$ cat src/rtl/control_fsm.sv
// control_fsm: multicycle RV32I control sequencer with memory handshake and retired-instruction counter.
// Optional feature: define CONTROL_FSM_TRAP_EN to trap undefined opcodes in a terminal TRAP state.
module control_fsm (
    input  logic        clk,
    input  logic        rst_n,
    input  logic [6:0]  opcode,
    input  logic        branch_taken,
    input  logic        mem_ready,
    output logic        mem_req,
    output logic        mem_we,
    output logic        adr_src,
    output logic        ir_we,
    output logic        pc_we,
    output logic        reg_we,
    output logic [1:0]  alu_src_a,
    output logic [1:0]  alu_src_b,
    output logic [1:0]  result_src,
    output logic        alu_ctrl,
    output logic [31:0] instret,
    output logic        illegal
);
    typedef enum logic [3:0] {
        S_FETCH, S_DECODE, S_MEM_ADDR, S_MEM_READ, S_MEM_WB, S_MEM_WRITE,
        S_EXEC_R, S_EXEC_I, S_LUI, S_AUIPC, S_ALU_WB, S_JAL, S_JALR,
        S_JALR_PC, S_BRANCH
`ifdef CONTROL_FSM_TRAP_EN
        , S_TRAP
`endif
    } state_t;

    state_t state, next;

    // State register; reset drops any in-flight access back to FETCH.
    always_ff @(posedge clk or negedge rst_n) begin
        if (!rst_n) state <= S_FETCH;
        else        state <= next;
    end

    // Retire counter: counts every entry into FETCH from another state.
    always_ff @(posedge clk or negedge rst_n) begin
        if (!rst_n)                               instret <= '0;
        else if (state != S_FETCH && next == S_FETCH) instret <= instret + 32'd1;
    end

    // Next-state and state-decoded outputs, all forced low while in reset.
    always_comb begin
        next       = state;
        mem_req    = 1'b0;
        mem_we     = 1'b0;
        adr_src    = 1'b0;
        ir_we      = 1'b0;
        pc_we      = 1'b0;
        reg_we     = 1'b0;
        alu_src_a  = 2'd0;
        alu_src_b  = 2'd0;
        result_src = 2'd0;
        alu_ctrl   = 1'b0;
        illegal    = 1'b0;
        if (rst_n) begin
            case (state)
                S_FETCH: begin
                    mem_req    = 1'b1;
                    alu_src_b  = 2'd2;
                    result_src = 2'd2;
                    ir_we      = mem_ready;
                    pc_we      = mem_ready;
                    next       = mem_ready ? S_DECODE : S_FETCH;
                end
                S_DECODE: begin
                    alu_src_a = 2'd1;
                    alu_src_b = 2'd1;
                    case (opcode)
                        7'b0000011, 7'b0100011: next = S_MEM_ADDR;
                        7'b0110011: next = S_EXEC_R;
                        7'b0010011: next = S_EXEC_I;
                        7'b1101111: next = S_JAL;
                        7'b1100111: next = S_JALR;
                        7'b1100011: next = S_BRANCH;
                        7'b0110111: next = S_LUI;
                        7'b0010111: next = S_AUIPC;
                        7'b1110011: next = S_FETCH;
`ifdef CONTROL_FSM_TRAP_EN
                        default:    next = S_TRAP;
`else
                        default:    next = S_FETCH;
`endif
                    endcase
                end
                S_MEM_ADDR: begin
                    alu_src_a = 2'd2;
                    alu_src_b = 2'd1;
                    next      = opcode[5] ? S_MEM_WRITE : S_MEM_READ;
                end
                S_MEM_READ: begin
                    mem_req = 1'b1;
                    adr_src = 1'b1;
                    next    = mem_ready ? S_MEM_WB : S_MEM_READ;
                end
                S_MEM_WB: begin
                    result_src = 2'd1;
                    reg_we     = 1'b1;
                    next       = S_FETCH;
                end
                S_MEM_WRITE: begin
                    mem_req = 1'b1;
                    mem_we  = 1'b1;
                    adr_src = 1'b1;
                    next    = mem_ready ? S_FETCH : S_MEM_WRITE;
                end
                S_EXEC_R: begin
                    alu_src_a = 2'd2;
                    alu_ctrl  = 1'b1;
                    next      = S_ALU_WB;
                end
                S_EXEC_I: begin
                    alu_src_a = 2'd2;
                    alu_src_b = 2'd1;
                    alu_ctrl  = 1'b1;
                    next      = S_ALU_WB;
                end
                S_LUI: begin
                    alu_src_a = 2'd3;
                    alu_src_b = 2'd1;
                    next      = S_ALU_WB;
                end
                S_AUIPC: begin
                    alu_src_a = 2'd1;
                    alu_src_b = 2'd1;
                    next      = S_ALU_WB;
                end
                S_ALU_WB: begin
                    reg_we = 1'b1;
                    next   = S_FETCH;
                end
                S_JAL: begin
                    alu_src_a = 2'd1;
                    alu_src_b = 2'd2;
                    pc_we     = 1'b1;
                    next      = S_ALU_WB;
                end
                S_JALR: begin
                    alu_src_a = 2'd2;
                    alu_src_b = 2'd1;
                    next      = S_JALR_PC;
                end
                S_JALR_PC: begin
                    alu_src_a = 2'd1;
                    alu_src_b = 2'd2;
                    pc_we     = 1'b1;
                    next      = S_ALU_WB;
                end
                S_BRANCH: begin
                    pc_we = branch_taken;
                    next  = S_FETCH;
                end
`ifdef CONTROL_FSM_TRAP_EN
                S_TRAP: begin
                    illegal = 1'b1;
                    next    = S_TRAP;
                end
`endif
                default: next = S_FETCH;
            endcase
        end
    end
endmodule

$ cat config.mk
export PLATFORM = ihp-sg13g2
export DESIGN_NAME = control_fsm
export DESIGN_NICKNAME = d
export VERILOG_FILES = /design/src/rtl/control_fsm.sv
export SDC_FILE = /design/constraint.sdc
export NUM_CORES = 1
export LEC_CHECK = 0
export ABC_AREA = 1
export BUFFER_PORTS_ARGS = -buffer_cell sg13g2_buf_2
export CAP_MARGIN = 40
export CORE_MARGIN = 20
export CORE_UTILIZATION = 40
export CTS_CLUSTER_SIZE = 6
export DETAILED_ROUTE_END_ITERATION = 16
export PLACE_DENSITY = 0.7
export REMOVE_ABC_BUFFERS = 1
export SKIP_CTS_REPAIR_TIMING = 1
export SLEW_MARGIN = 20
export SYNTH_ARGS = -nofsm -noshare
export SYNTH_HDL_FRONTEND = slang
export SYNTH_SLANG_ARGS = --single-unit
$ cat constraint.sdc
create_clock -name clk -period 4.3 [get_ports clk]
set_input_delay 0 -clock clk [delete_from_list [all_inputs] [get_ports clk]]
set_output_delay 0 -clock clk [all_outputs]
set_load 0.03 [all_outputs]
; ---- After elaboration in Yosys (flattened, before gate mapping)
; Index checks and enable logic that the tools add are counted.
[op_classes]
add_sub_neg = 1
eq_ne = 23
n_mux = 27
n_reduce_logical = 15
[op_table]
columns = op, n
row1 = $add A32 B1 Y32 const B, 1
row2 = $pmux W4 S8, 1
row3 = $eq A4 B4 Y1 const B, 7
row4 = $pmux W4 S7, 1
row5 = $eq A7 B6 Y1 const B, 3
row6 = $eq A7 B7 Y1 const B, 3
row7 = $eq A4 B3 Y1 const B, 4
row8 = $eq A7 B5 Y1 const B, 2
row9 = $mux W1, 14
row10 = $reduce_or A6 Y1, 2
row11 = $reduce_or A2 Y1, 5
row12 = $mux W3, 3
row13 = $eq A4 B2 Y1 const B, 2
row14 = $logic_not A4 Y1, 2
row15 = $pmux W2 S2, 2
row16 = $reduce_or A4 Y1, 2
row17 = $eq A7 B2 Y1 const B, 1
row18 = $mux W2, 3
row19 = $pmux W2 S3, 1
row20 = $reduce_or A3 Y1, 2
row21 = $eq A4 B1 Y1 const B, 1
row22 = $mux W4, 1
row23 = $reduce_bool A4 Y1, 1
row24 = $pmux W1 S3, 1
row25 = $logic_and A1 B1 Y1, 1
[totals]
regBits = 36
in_bits = 11
word_cells = 68

; ---- Longest topological paths before layout
; Gate-level depths: netlist of the first run.
[logic_depth]
depth_word = 7
mapped_depth = 19

; ---- Worst setup path after synthesis of the first run
; No wires, ideal clock.
[synth_path]
path_kind = register to register
startpoint = register instret[0]
endpoint = register instret[31]
setup_time_ps = 126
t_arrival_ps = 1684
required_ps = 4174
setup_slack_ps = 2490
stages_incl_launch_ff = 11
period_less_slack_ps = 1810
path_cell_list = dfrbpq_1 > nand3_1 > nor3_2 > nand4_1 > nor2_1 > nand4_1 > nor3_2 > nand4_1 > nor2b_2 > nand2_1 > xnor2_1
[synth_between]
elab_chain_cells = 1
[synth_rtl]
columns = element, line_no
row1 = from (decl), 19  ; output logic [31:0] instret,
row2 = from (signal assigned), 42  ; else if (state != S_FETCH && next == S_FETCH) instret <= instret + 32'd1;
row3 = $add A32 B1 Y32, 42
; No other way between the ends.
; A chain may end at the register's enable or synchronous reset.

; ---- Worst setup path in the final report of the first run
[layout_path]
startpoint = register state[1]
endpoint = register instret[31]
[layout_between]
elab_chain_cells = 6
[layout_rtl]
columns = element, line_no
row1 = from (decl), 31  ; state_t state, next;
row2 = from (signal assigned), 36  ; else state <= next;
row3 = $eq A4 B4 Y1 or $eq A4 B3 Y1 (tied branches), 60  ; case (state)
row4 = $reduce_or A6 Y1 (no line), n/a
row5 = $pmux W4 S7, 60
row6 = $mux W4, 59  ; if (rst_n) begin
row7 = $logic_not A4 Y1, 42
row8 = $logic_and A1 B1 Y1 (*), 42
; Every way passes the cells marked *; elsewhere a longest branch is shown, timed or not.

==> results of run 1 <==
==> placed cells by master, fill, tap and decap left out, drive strengths merged <==
cell,count
a21oi,14
a22oi,3
and2,1
and3,1
buf,73
dfrbpq,36
inv,40
nand2,41
nand2b,1
nand3,16
nand4,12
nor2,32
nor2b,4
nor3,13
o21ai,11
or4,1
tielo,1
xnor2,21
xor2,6
==> cells by family after synthesis <==
family                 after synthesis  synth area share, %
AO/OA/AOI/OAI                       28                 6.98
XOR/XNOR                            27                 10.5
buffers and inverters               40                 6.34
flip-flops                          36                 47.4
other                                1                0.195
AND/OR/NAND/NOR                    122                 28.5
==> routing by layer <==
layer | vias up | global-route usage [%] | part of all wire [%]
Metal3 | 15 | 9.00 | 47
Metal2 | 807 | 12.2 | 52
Metal4 | 2 | 0.309 | 1.2
Metal5 | - | 0 | 0.17
Metal1 | 1003 | - | -
==> area by class of cell <==
cell class                      count  share of cell area, %
Clock buffer                        9                   2.97
Clock inverter                      4                  0.494
Inverter                           36                   4.70
Multi-Input combinational cell    177                   38.8
Sequential cell                    36                   40.0
Tie cell                            1                  0.165
Timing Repair Buffer               64                   12.8
==> worst max-delay path, stage by stage (launching register included) <==
cell	delay, ns
dfrbpq_1	0.23
inv_2	0.06
nor2_2	0.08
inv_2	0.05
nand2_2	0.03
nand3_1	0.09
nor3_1	0.11
nand2_1	0.10
nand2_2	0.04
nand3_1	0.08
nor2_2	0.07
nand4_1	0.27
nor3_2	0.23
nand4_1	0.21
nor2b_2	0.09
nand2_1	0.07
xnor2_1	0.09
==> where the power goes <==
part	switching (µW)	internal [µW]
logic	168	79.7
registers	26.3	498
clock network	74.5	79.3
total	268	657
==> through the flow <==
step | hold slack [ns] | power (µW)
6_report | 0.0349 | 926
2_1_floorplan | 0.0970 | 694
5_1_grt | 0.0237 | 976
3_3_place_gp | 0.261 | 778
3_5_place_dp | 0.263 | 781
4_1_cts | 0.0300 | 935
==> path summary, 6_finish.rpt <==
path,end,slack [ns],depth (start not counted)
hold reg to reg,instret[31],0.28,1
setup reg to reg,instret[31],2.27,16
min in group clk,state[1],0.04,3
setup / recovery,instret[31],2.27,16
hold / removal,instret[15],0.03,1
max in group asynchronous,instret[21],3.72,3
==> state kept, by name, summed over array words and instances (netlist names) <==
name and count:
instret 32, state 4
==> summary.txt, run 1 <==
Status
  – Status: completed

STA
  – Max Fclk: 493 MHz
  – Final setup vio count: 0
  – Fin Clk Skew: 0.00360 ns
  – Final TNS setup: 0 ns
  – Final Critical Period: 2.03 ns
  – Hold Vio Cnt, Final: 0
  – Max-fanout violation count: 0
  – Slew Limit Headroom: 88.7%
  – Period Utilization, post-route: 47.2%
  – Least-Margin Pin Slew: 0.285 ns
  – RSZ-0062 raised after global routing: false
  – Slew Limit Fails: 0
  – Worst Slack Setup Final: 2.27 ns

Drt
  – Iter 0 DRT Violations: 59
  – Metal3 WL: 3230 µm
  – ANT nets after route: 0
  – Routed WL per cell: 21.2 µm
  – Metal2 Wirelength: 3610 µm
  – Routed vias: 1827
  – WL final: 6940 µm
  – DR vias/cell: 5.59
  – DRT Pass-1 Iters: 4
  – WL Metal4: 81 µm
  – Post-route DRC: 0

Synth
  – Syn Std Cell Area: 3720 µm²
  – FF+latch count, synth: 36
  – Ranking of synthesized cells by area: dfrbpq_1, xnor2_1, nand2_1
  – Yosys warnings: 1
  – Top-area cell type share of the netlist area: 47.4%
  – Netlist cell types: 24
  – Post-synth top cells: nand2_1, dfrbpq_1, inv_1, nor2_1, xnor2_1
  – Top FF cell, synth: dfrbpq_1
  – Most frequent cell after synthesis: nand2_1
  – Avg Cell Area, Syn: 14.6 µm²
  – Seq/Total Area, Yosys: 47.4%
  – Dominant cell type by area after synthesis: dfrbpq_1
  – Cells after synthesis: 254

Die
  – Ports: 57
  – Std-Cell Rows: 24
  – Die H: 136 µm
  – Die Width: 136 µm
  – Tap Count: 0
  – Die Area: 18600 µm²
  – Core ar.: 8710 µm²
  – Initial Utilization: 42.7%

Setup path
  – Worst setup EP type: flip-flop
  – Crit Path Category: reg2reg
  – CP startpoint: state[1]
  – CP Max Fanout: 5
  – CP Launch Type: flip-flop
  – Crit path DAT: 2.13 ns
  – Critical Path RT: 4.40 ns
  – Worst r2r src: state[1]

Place
  – Placed insts: 314
  – Gpl congestion: 0.519
  – DP Area: 4250 µm²
  – # port buffers: 55
  – Pre-CTS WS: 2.28 ns
  – DP Wirelength: 5650 µm

Final layout
  – Synthesis-to-finish area growth: 18.5%
  – Final non-filler cell area: 4410 µm²
  – Non-Filler Instances: 327
  – Register area: 1760 µm²
  – Final core utilization: 50.6%
  – FILL cells: 524
  – Area of the multi-input gates: 1710 µm²
  – # diodes: 0
  – Share of cells above drive strength 1: 24.8%
  – Post-layout nets: 336

Run
  – Max_cap viols: 0

Clocking
  – Clk buf depth: 2
  – # H-tree levels: 3
  – Worst-path clk slew: 0.04 ns
  – CTS tree: done
  – Worst skew pair latency: 0.22 ns
  – Clk root buf: buf_4
  – Cts bufs inserted: 9
  – Clock sinks: 36

Global route
  – First-pass GRT wire length: 10600 µm
  – Grt ovf: 0
  – Vias in the first global route: 1810
  – Total GRT Usage: 5.28%
  – Initial antenna violation count: 0
  – Largest net degree at the start of global routing: 9

Hold path
  – Hold Path Class: in2async

Power and ir drop
  – Pwr/cell area: 210 nW/µm²
  – VDD IR max: 2.34 mV
  – P_leak: 0.286 µW
(Power assumes the default switching activity.)
==> run 2: changes to the inputs <==
==> constraint.sdc (replaced) <==
create_clock -name clk -period 2 [get_ports clk]
set_input_delay 0 -clock clk [delete_from_list [all_inputs] [get_ports clk]]
set_output_delay 0 -clock clk [all_outputs]
set_load 0.03 [all_outputs]
==> run 2 against run 1 <==
  * Sequential cell count unchanged
  * Power rose by 120%
  * Wire length up 4.8%
  * Final cell count rose by 2.4%
  * Critical path type unchanged
  * Critical endpoint is now instret[24]
  * Highest routed layer unchanged
==> summary.txt, run 2 (same netlist as run 1, synthesis figures left out) <==
Place
  – # port buffers: 55 (unchanged)
  – Gpl congestion: 0.520 (+0.23%)
  – Pre-CTS WS: 0.0820 ns (-2.19 ns)
  – DP Wirelength: 5880 µm (+4.1%)
  – Placed insts: 318 (+1.3%)

Global route
  – Total GRT Usage: 5.55% (+0.27 points)
  – Vias in the first global route: 1899 (+4.9%)
  – First-pass GRT wire length: 11200 µm (+5.5%)
  – Routing usage on Metal2: 14.0% (+1.8 points)
  – Largest net degree at the start of global routing: 9 (unchanged)
  – Initial antenna violation count: 0 (unchanged)
  – Metal3 Use GR: 8.83% (-0.18 points)
  – Gr busiest metal: Metal2
  – Grt ovf: 0 (unchanged)
  – Metal4 usage: 0% (-0.31 points)

Die
  – Die Width: 136 µm (unchanged)
  – Std-Cell Rows: 24 (unchanged)
  – Initial Utilization: 42.7% (unchanged)
  – Tap Count: 0 (unchanged)
  – Die Area: 18600 µm² (unchanged)
  – Ports: 57 (unchanged)
  – Die H: 136 µm (unchanged)
  – Core ar.: 8710 µm² (unchanged)

Run
  – Max_cap viols: 0 (unchanged)

Setup path
  – Reg2reg setup slack: 0.15 ns (-2.12 ns)
  – Worst setup EP type: flip-flop
  – Crit path DAT: 1.95 ns (-0.18 ns)
  – CP Launch Type: flip-flop
  – Critical Path RT: 2.09 ns (-2.31 ns)
  – Crit Path Category: reg2reg
  – CP Max Fanout: 5 (unchanged)

Drt
  – DRT Pass-1 Iters: 4 (unchanged)
  – WL final: 7270 µm (+4.8%)
  – Routed WL per cell: 21.7 µm (+2.3%)
  – Iter 0 DRT Violations: 92 (+56%)
  – Post-route DRC: 0 (unchanged)
  – Routed vias: 1854 (+1.5%)
  – ANT nets after route: 0 (unchanged)
  – DR vias/cell: 5.53 (-0.95%)

Clocking
  – Clk buf depth: 2 (unchanged)
  – Worst-path clk slew: 0.04 ns (about the same)
  – Clk root buf: buf_4
  – Clock sinks: 36 (unchanged)
  – Cts bufs inserted: 9 (unchanged)
  – # H-tree levels: 3 (unchanged)
  – Worst skew pair latency: 0.22 ns (about the same)
  – CTS tree: done

STA
  – Max Fclk: 540 MHz (+9.5%)
  – Hold slack final: 0.0254 ns (-0.00947 ns)
  – Max-fanout violation count: 0 (unchanged)
  – Final setup vio count: 0 (unchanged)
  – Fin Clk Skew: 0.00280 ns (-0.000796 ns)
  – Period Utilization, post-route: 92.6% (+45 points)
  – Final Critical Period: 1.85 ns (-0.175 ns)
  – Hold Vio Cnt, Final: 0 (unchanged)
  – Worst Slack Setup Final: 0.147 ns (-2.12 ns)
  – Least-Margin Pin Slew: 0.221 ns (-0.0636 ns)
  – Slew Limit Fails: 0 (unchanged)
  – Slew Limit Headroom: 91.2% (+2.5 points)

Status
  – Status: completed

Power and ir drop
  – VDD IR max: 6.79 mV (+190%)
  – NetSw: 584 µW (+120%)
  – Sequential share of power: 56.6% (about the same)
  – Clk pwr share: 16.5% (about the same)
  – Power Total: 2010 µW (+120%)
  – Comb power frac: 26.9% (+0.2 points)
  – Int Power: 1430 µW (+120%)
  – P_leak: 0.279 µW (-2.3%)
  – Net Sw Frac: 29.1% (+0.091 points)
  – Pwr/cell area: 447 nW/µm² (+110%)

Final layout
  – Post-layout nets: 344 (+2.4%)
  – Commonest non-fill, non-tap cell in the layout: buf_2
  – Final core utilization: 51.6% (+1.0 points)
  – Most frequent cells in the layout: buf_2, nand2_1, inv_1, dfrbpq_1, nor2_1
  – Max reg flops: 32 (unchanged)
  – Synthesis-to-finish area growth: 20.8%
  – Non-Filler Instances: 335 (+2.4%)
  – Most flop-heavy register: instret
  – # diodes: 0 (unchanged)
  – Share of cells above drive strength 1: 26.9% (+2.1 points)
  – Biggest regs: instret x32, state x4

Hold path
  – Hold Path Class: in2async
run 2: cell count changes in the layout (fill, tap and decap cells not counted):
cell / previous run / this run
buf_1: 9 / 15
buf_2: 55 / 57
dfrbpq_1: 36 / 32
dfrbpq_2: 0 / 4
nor2_1: 29 / 28
nor2_2: 3 / 4
nor3_1: 9 / 7
nor3_2: 4 / 6
run 2: worst paths after layout:
path / from / endpoint / depth (start not counted)
max: instret[0] / instret[24] / 12
min reg2reg: instret[31] / instret[31] / 1
max reg2reg: instret[0] / instret[24] / 12
min: rst_n / instret[20] / 1
max in group asynchronous: rst_n / instret[31] / 3
min in group clk: rst_n / state[1] / 3
run 2: layout make-up:
cell class                 instances  area, µm²
fill                             539       4220
sequential                        36       1770
multi-input combinational        177       1730
timing repair buffer              72        626
inverter                          36        207
clock buffer                       9        131
clock inverter                     4       21.8
tie                                1       7.26
run 2: per-layer routing:
metal   vias to the layer above  routed length [µm]
Metal1                     1015                   -
Metal2                      815                3940
Metal3                       22                3250
Metal4                        2                  60
Metal5                        -                  28
run 2: power groups by stage:
stage / Combinational, µW / Clock (µW) / Sequential, µW
floorplan: 317 / 0 / 1180
global placement: 534 / 0 / 1140
detailed placement: 539 / 0 / 1140
CTS: 541 / 342 / 1130
global route: 599 / 370 / 1150
finish: 541 / 331 / 1140
run 2: worst max-delay path, cell delays in order (launching register included):
cell      delay, ns
dfrbpq_2       0.22
nand3_1        0.15
nor3_2         0.14
nand4_1        0.13
buf_2          0.11
nor3_2         0.08
nand4_1        0.12
nor3_2         0.12
nand4_1        0.16
nor3_2         0.20
nand2b_1       0.10
xor2_1         0.11
o21ai_1        0.08
run 2: stage by stage:
| step | TNS, ns | instance area [µm²] |
|---|---|---|
| floorplan | 0 | 3690 |
| global placement | 0 | 4280 |
| detailed placement | 0 | 4280 |
| CTS | 0 | 4430 |
| global route | -0.00569 | 4490 |
| finish | 0 | 4490 |
==> run 3: changes to the inputs <==
--- a/config.mk
+++ b/config.mk
@@ -9,10 +9,11 @@
 export BUFFER_PORTS_ARGS = -buffer_cell sg13g2_buf_2
 export CAP_MARGIN = 40
 export CORE_MARGIN = 20
-export CORE_UTILIZATION = 40
+export CORE_UTILIZATION = 35
 export CTS_CLUSTER_SIZE = 6
 export DETAILED_ROUTE_END_ITERATION = 16
-export PLACE_DENSITY = 0.7
+export MAX_ROUTING_LAYER = Metal4
+export PLACE_DENSITY = 0.63
 export REMOVE_ABC_BUFFERS = 1
 export SKIP_CTS_REPAIR_TIMING = 1
 export SLEW_MARGIN = 20
==> run 3 against run 2 <==
  * Critical endpoint is now instret[23]
  * Sequential share of layout area shrank 0.82 points
  * Final area grew 2.3%
  * Worst setup slack lost 0.012 ns
  * Via count grew 0.97%
  * Sequential cell count is the same
  * Die area grew 10%
  * Clock skew grew 0.0011 ns
  * Wire length grew 4.6%
  * Maximum frequency shrank 0.67%
==> summary.txt, run 3 (same netlist as run 1, synthesis figures left out) <==
Die
  – Die Width: 143 µm (+4.9%)
  – Die Area: 20500 µm² (+10%)
  – Initial Utilization: 36.8% (-5.9 points)
  – Tap Count: 0 (unchanged)
  – Core ar.: 10100 µm² (+16%)
  – Std-Cell Rows: 26 (+8.3%)
  – Die H: 143 µm (+4.9%)
  – Ports: 57 (unchanged)

Status
  – Status: completed

Hold path
  – Worst Hold Depth: 4
  – Worst hold start: rst_n
  – Worst hold endpoint: state[1]
  – Hold Path Class: in2reg

Setup path
  – Cell breakdown of the critical path: nand3_1 -> nor3_2 -> nand4_1 -> nor3_2 -> nand4_1 -> nor3_2 -> nand4_1 -> nor3_2 -> nand3_1 -> nand2_1 -> nand2_1 -> nand2_1 -> nand2_1
  – Critical Path RT: 2.11 ns (+0.02 ns)
  – Worst setup EP type: flip-flop
  – Worst R2R Path Depth: 13 (+1)
  – Worst r2r src: instret[2]
  – Reg2reg setup slack: 0.13 ns (about the same)
  – Crit path DAT: 1.97 ns (+0.02 ns)
  – Worst flop-to-flop path endpoint: instret[23]
  – Slowest-stage cell, CP: nand4_1
  – Crit-path max cell delay: 0.22 ns (about the same)
  – Top cell family by delay on the critical path: simple AND/OR/NAND/NOR gates
  – CP bufs+invs: 0 (-1)
  – CP Max Fanout: 5 (unchanged)
  – CP Launch Type: flip-flop
  – Crit Path Category: reg2reg

Clocking
  – Clk root buf: buf_4
  – # H-tree levels: 3 (unchanged)
  – Cts bufs inserted: 9 (unchanged)
  – Clock sinks: 36 (unchanged)
  – Worst-path clk slew: 0.04 ns (about the same)
  – Worst skew pair latency: 0.22 ns (about the same)
  – Clk buf depth: 2 (unchanged)
  – CTS tree: done

Drt
  – Routed WL per cell: 22.0 µm (+1.6%)
  – Top layer in use: Metal4
  – ANT nets after route: 0 (unchanged)
  – DR vias/cell: 5.43 (-2.0%)
  – WL Metal4: 33 µm (-45%)
  – Post-route DRC: 0 (unchanged)
  – Iter 0 DRT Violations: 55 (-40%)
  – WL final: 7600 µm (+4.6%)
  – Metal3 WL: 3600 µm (+11%)
  – Metal2 Wirelength: 3970 µm (+0.79%)
  – DRT Pass-1 Iters: 4 (unchanged)
  – Routed vias: 1872 (+0.97%)

STA
  – Least-Margin Pin Slew: 0.229 ns (+0.00804 ns)
  – Final setup vio count: 0 (unchanged)
  – Slew Limit Fails: 0 (unchanged)
  – Slew Limit Headroom: 90.9% (-0.32 points)
  – Hold Vio Cnt, Final: 0 (unchanged)
  – Max Fclk: 536 MHz (-0.67%)
  – Fin Clk Skew: 0.00387 ns (+0.00107 ns)
  – Final Critical Period: 1.87 ns (+0.0124 ns)
  – Period Utilization, post-route: 93.3% (+0.62 points)
  – Max-fanout violation count: 0 (unchanged)
  – RSZ-0062 raised after global routing: true
  – Hold slack final: 0.116 ns (+0.0907 ns)

Final layout
  – Post-layout nets: 354 (+2.9%)
  – Most frequent cells in the layout: buf_2, inv_1, nand2_1, dfrbpq_1, nor2_1
  – Share of cells above drive strength 1: 28.4% (+1.5 points)
  – FILL cells: 658 (+22%)
  – Biggest regs: instret x32, state x4
  – # diodes: 0 (unchanged)
  – Most flop-heavy register: instret
  – Max reg flops: 32 (unchanged)
  – Commonest non-fill, non-tap cell in the layout: buf_2
  – Synthesis-to-finish area growth: 23.7%

Global route
  – Largest net degree at the start of global routing: 9 (unchanged)
  – Vias in the first global route: 1905 (+0.32%)
  – Grt ovf: 0 (unchanged)
  – Total GRT Usage: 7.09% (+1.5 points)
  – First-pass GRT wire length: 11600 µm (+3.3%)
  – Initial antenna violation count: 0 (unchanged)

Place
  – # port buffers: 55 (unchanged)
  – Gpl congestion: 0.637 (+22%)
  – DP Wirelength: 6020 µm (+2.2%)

Power and ir drop
  – VDD IR max: 5.19 mV (-24%)
  – P_leak: 0.356 µW (+27%)
  – Power Total: 2050 µW (+1.8%)
  – Pwr/cell area: 445 nW/µm² (-0.51%)

Run
  – Max_cap viols: 0 (unchanged)
==> run 3: cell types whose count changed in the layout (fill, tap and decap cells not counted), moves of 2 or more <==
cell / delta
buf_1: +11
nand2_1: -4
nand2_2: +4
dfrbpq_1: -2
dfrbpq_2: +2
==> run 3: worst min-delay path, delay by kind of cell <==
kind / cells / cell delay (ns)
buffers and inverters: 2 / 0.18
AND/OR/NAND/NOR: 2 / 0.13
==> run 3: layout make-up <==
type | count | area (µm²) | share of cell area [%]
timing repair buffer | 82 | 697 | 15.2
inverter | 36 | 207 | 4.50
multi-input combinational | 177 | 1760 | 38.3
sequential | 36 | 1770 | 38.6
clock buffer | 9 | 131 | 2.84
tie | 1 | 7.26 | 0.158
clock inverter | 4 | 21.8 | 0.474
==> run 3: through the flow <==
stage | area, µm² | instances | TNS (ns) | util, % | worst slack [ns]
after floorplan | 3690 | 250 | 0 | - | 0.181
after global placement | 4280 | 318 | 0 | 42.4 | 0.107
after detailed placement | 4280 | 318 | 0 | 42.4 | 0.0686
after CTS | 4430 | 331 | 0 | 43.9 | 0.0681
after global routing | 4600 | 345 | -0.0194 | 45.5 | -0.0103
final | 4600 | 345 | 0 | 45.5 | 0.135
==> run 3: routing by layer <==
layer | track usage [%] | up-vias
Metal1 | - | 1031
Metal2 | 11.7 | 824
Metal3 | 9.00 | 17
Metal4 | 0 | 0
Metal5 | - | -
==> run 3: how the worst max path moves through the flow <==
| stage | from | endpoint | slack (ns) | cells past startpoint |
|---|---|---|---|---|
| 5_1_grt | state[1] | instret[17] | -0.01 | 19 |
| 3_5_place_dp | instret[1] | instret[22] | 0.07 | 11 |
| 3_3_place_gp | instret[0] | instret[22] | 0.11 | 11 |
| 2_1_floorplan | instret[0] | instret[24] | 0.18 | 11 |
| 4_1_cts | instret[1] | instret[23] | 0.07 | 13 |
| 6_report | instret[2] | instret[23] | 0.13 | 13 |
==> run 3: where the power goes <==
group          internal (µW)  switching [µW]  total, µW
clock                    171             166        337
sequential              1080            44.4       1130
combinational            194             390        584
